--- config.mk ---
export PLATFORM = asap7
export DESIGN_NAME = ready_valid_counter
export DESIGN_NICKNAME = d
export VERILOG_FILES = /design/src/rtl/ready_valid_counter_pkg.sv /design/src/rtl/ready_valid_counter.sv
export SDC_FILE = /design/constraint.sdc
export NUM_CORES = 1
export LEC_CHECK = 0
export BUFFER_PORTS_ARGS = -buffer_cell BUFx4_ASAP7_75t_R
export CAP_MARGIN = 25
export CORE_AREA = 1 1 5.1 5.3
export CORNER = BC
export CTS_CLUSTER_SIZE = 20
export DETAILED_ROUTE_END_ITERATION = 8
export DIE_AREA = 0 0 6.1 6.3
export GPL_TIMING_DRIVEN = 1
export PLACE_DENSITY = 0.36
export SYNTH_ARGS = -nofsm -noshare
export SYNTH_HDL_FRONTEND = slang
export SYNTH_SLANG_ARGS = --single-unit
export TNS_END_PERCENT = 20
--- constraint.sdc ---
# times in ps, capacitances in fF
create_clock -name clk -period 120 [get_ports clk]
set_input_delay 12 -clock clk [delete_from_list [all_inputs] [get_ports clk]]
set_output_delay 12 -clock clk [all_outputs]
set_load 1 [all_outputs]
--- src/rtl/ready_valid_counter_pkg.sv ---
// Shared control-path FSM encoding for the single-shot cycle counter.
package ready_valid_counter_pkg;

    typedef enum logic [1:0] {
        ST_IDLE  = 2'd0,
        ST_COUNT = 2'd1,
        ST_DONE  = 2'd2
    } rvc_state_e;

endpackage

--- src/rtl/ready_valid_counter.sv ---
// Single-shot counter: go accepted in IDLE, counts 0..MAX_VAL, then one-cycle done; done MAX_VAL+2 cycles after accept.
// Backpressure: ready is low for the whole run, and go is simply dropped (never queued) while busy.
module ready_valid_counter
    import ready_valid_counter_pkg::*;
#(
    parameter int WIDTH   = 2,
    parameter int MAX_VAL = 3
) (
    input  logic             clk,
    input  logic             rst,
    input  logic             go,
    output logic             ready,
    output logic [WIDTH-1:0] count,
    output logic             done
);

    if ((MAX_VAL < 0) || (MAX_VAL > (2 ** WIDTH) - 1)) begin : g_bad_max_val
        $error("ready_valid_counter: MAX_VAL %0d does not fit in WIDTH %0d", MAX_VAL, WIDTH);
    end

    localparam logic [WIDTH-1:0] LAST = WIDTH'(MAX_VAL);
    localparam logic [WIDTH-1:0] ONE  = WIDTH'(1);

    rvc_state_e       state;
    logic [WIDTH-1:0] cnt;

    always_ff @(posedge clk) begin
        if (rst) begin
            state <= ST_IDLE;
            cnt   <= '0;
        end else begin
            case (state)
                ST_IDLE: begin
                    cnt <= '0;
                    if (go) begin
                        state <= ST_COUNT;
                    end
                end
                ST_COUNT: begin
                    // Stop at the terminal value so the register can never wrap.
                    if (cnt == LAST) begin
                        state <= ST_DONE;
                        cnt   <= '0;
                    end else begin
                        cnt <= cnt + ONE;
                    end
                end
                ST_DONE: begin
                    state <= ST_IDLE;
                    cnt   <= '0;
                end
                default: begin
                    state <= ST_IDLE;
                    cnt   <= '0;
                end
            endcase
        end
    end

    // All outputs decode registered state only: no path from go.
    assign ready = (state == ST_IDLE);
    assign done  = (state == ST_DONE);
    assign count = cnt;

endmodule

* After elaboration in Yosys (flattened, before gate mapping)
Index checks and enable logic that the tools add are counted.
Word-level totals: flip-flop bits (word level) 4, bits of input ports 3
Cells by class: add/sub/neg operators 1, equality and inequality tests 5, muxes and demuxes 3, bitwise logic cells 1, reduce and logical (&&, ||, !) cells 3
Operators by type and width (number):
- $eq A2 B2 Y1 const B | 2
- $mux W2 | 2
- $ne A2 B2 Y1 const B | 2
- $pmux W2 S2 | 1
- $reduce_or A3 Y1 | 1
- $add A2 B1 Y2 const B | 1
- $eq A2 B1 Y1 const B | 1
- $logic_not A2 Y1 | 1
- $reduce_and A2 Y1 | 1
- $not A1 Y1 | 1

* Logic depth before layout (Yosys ltp)
depth in word-level cells 3, depth in mapped cells 3, gate-level depth less buffers 3

* Least setup slack after synthesis
No wires, ideal clock.
path type reg-to-reg, start register state[0], end register state[0], library setup time 15.2 ps, arrival 91.0 ps, required time 104.8 ps, slack 13.8 ps, cell stages (with the launch flop) 4, path buffers 0, cell sequence DFFHQNx1 > INVx1 > OA21x2 > AND3x2
Between the ends: word-level cells in the longest chain between the ends 3, elaborated cells on any way between the ends 6
RTL lines:
- start, declared | RTL line ready_valid_counter.sv:24 | rvc_state_e state;
- start signal, assigned | RTL line ready_valid_counter.sv:29 | state <= ST_IDLE;
- start signal, assigned | RTL line ready_valid_counter.sv:36 | state <= ST_COUNT;
- start signal, assigned | RTL line ready_valid_counter.sv:42 | state <= ST_DONE;
- $eq A2 B1 Y1 or $logic_not A2 Y1 (tied branches) | RTL line ready_valid_counter.sv:32 | case (state)
- $ne A2 B2 Y1 (no line)
- $reduce_and A2 Y1 (no line)
Parallel ways exist; a longest one is shown, timed or not. A chain may end at the register's enable or synchronous reset.

* Worst setup path in the final report
start register state[0], end output ready
Between the ends: word-level cells in the longest chain between the ends 1
RTL lines:
- $logic_not A2 Y1 | RTL line ready_valid_counter.sv:61 | assign ready = (state == ST_IDLE);
- end, declared | RTL line ready_valid_counter.sv:12 | output logic ready,
No other way between the ends.

==> impl_metrics.ini <==
[timing]
fmax_mhz = 8410
rsz0062_at_grt = yes
slew_headroom_pct = 90.3
setup_viol = 0
finalHoldViolations = 0
tightest_slew_ps = 31.1
tns_ps = 0
slew_viol_final = 0
finalCritPeriodShare_pct = 99.1
fin_skew_ps = 0.664
fin_crit_ps = 119

[global_routing]
grt_pass1_wl_um = 79
grt_use_total_pct = 1.94
grt_overflow = 0
grt_max_degree = 6
grt_pass1_vias = 204

[die]
initial_core_util_pct = 15.6
die_y_um = 6.30
core_area_um2 = 16.4
io_pins = 7
die_x_um = 6.10
fp-row-count = 15
fp.dieArea_um2 = 38.4

[routing]
dr_total_vias = 193
wl_m3_um = 22
drc = 0
m4_length_um = 2
m2_length_um = 15
first_pass_iters = 2
drt_iter0_markers = 3
dr.max_layer_used = M5
via_per_inst = 3.27
antenna_left = 0
wl_um = 49
wl_per_cell_um = 0.831

[finish]
synthToLayoutAreaGrowth_pct = 72.2
drive_gt1_share_pct = 58.6
final_cells = 59
n_antenna_cell = 0
fin_nets = 34

[placement]
dp_hpwl_um = 41
dpl.cell_count = 55
portBuffers = 6
gp_congestion = 0.457

[critical_path]
cp-start-kind = flop
endpoint_kind = primary output
slowest_delay_ps = 44
crit_chain = AND2x2 -> BUFx4
critPathMaxFanout = 5
worst_path_max_delay_cell = DFFHQNx1
crit_type = reg -> out
crit_required_ps = 108
cp.arrival_ps = 107

[synthesis]
synth_top_area_share_pct = 45.5
syn_nets = 22
yosysSeqAreaShare_pct = 45.5
synth_area_leaders = DFFHQNx1, AND5x2, INVx1
syn_inst = 19
avgSynthCellArea_um2 = 0.135
synth_area_leader_cell = DFFHQNx1
syn_area_um2 = 2.57
yosys_warnings = 1
ys_types = 9
synth-seq-cells = 4

[power]
leakage_nw = 2.50
power.density_mw_per_mm2 = 27600
ir_drop_uv = 4740
fin_total_pwr_w = 0.000122

[cts]
worstSkewPairLatency_ps = 25
root_buffer = BUFx2
clock-sinks = 4
cts.clk_slew.worst_paths_ps = 7
htreeDepth = 1
cts_tree = built
numCtsBuffers = 3
cts_buffer_depth = 2

[hold_path]
hp-class = in -> reg

[run_status]
status = finished clean

[job]
maxCapViolCount = 0
[sequential cells by signal, summed over array words and instances (netlist names)]
register  flops
count         2
state         2
[report_power, final]
| group | switching (W) | internal, W |
|---|---|---|
| clock network | 0.0000190 | 0.0000328 |
| logic | 0.00000539 | 0.00000958 |
| registers | 0.00000231 | 0.0000528 |
| total | 0.0000267 | 0.0000952 |
[worst max-delay path: cells and delay by family (launching register included)]
kind / cells / cell delay (ps)
and+or+nand+nor: 1 / 20
buffers and inverters: 1 / 18
DFF: 1 / 44
[layout make-up]
class                      instances  area [um^2]
multi-input combinational         10         1.18
sequential                         4         1.17
fill                              87         12.0
inverter                           5        0.233
tap                               30        0.875
clock buffer                       3        0.219
timing repair buffer               7        0.744
[per-layer routing]
metal  vias to the layer above  track usage [%]
M6                           0                0
M1                          79                -
M3                          12             3.25
M2                          94             2.35
M4                           8            0.917
M5                           0             3.26
M7                           -                0
[repair_timing]
action | CTS | global route
setup endpoints to repair | 2 | 3
setup buffers | 1 | 0
resized for setup | 1 | 2
pin swaps | 1 | 0
hold buffers | 0 | 0
[cell usage in the layout (no fill, tap or decap)]
cell and instances:
BUFx2 3, OR3x1 2, DFFHQNx1 4, INVx2 1
NOR2x1 2, AND2x2 2, INVx1 4, AND3x2 1
OA21x2 1, BUFx6f 1, AND5x2 1, BUFx3 1
XNOR2x2 1, BUFx4 5
[synth_stat cells (all sizes together)]
master,count
AND2,2
INV,5
OR3,2
XNOR2,1
AND5,1
AND3,1
OA21,1
NOR2,2
DFFHQN,4
[path summary, 6_finish.rpt]
check        startpoint  slack (ps)  cells past startpoint  endpoint
min reg2reg    count[0]          50                      2  count[0]
min                 rst          11                      3  state[0]
max reg2reg    state[0]          13                      3  state[0]
max            state[0]           1                      2     ready
[metrics by stage]
stage	utilization (%)	setup slack [ps]	hold WS, ps	instance area, um^2
2_1_floorplan	-	13.8	18.7	2.57
3_3_place_gp	24.7	10.9	36.8	4.05
3_5_place_dp	24.7	9.68	37.3	4.05
4_1_cts	26.7	0.317	10.4	4.37
5_1_grt	26.9	-2.22	10.5	4.42
6_report	26.9	1.13	11.0	4.42
[cell families after synthesis]
logic type	share of synthesized area [%]
compound gates	3.98
buf+inv	8.52
flops	45.5
xor+xnor	6.25
simple gates	35.8
Power figures use the tool's default switching activity.
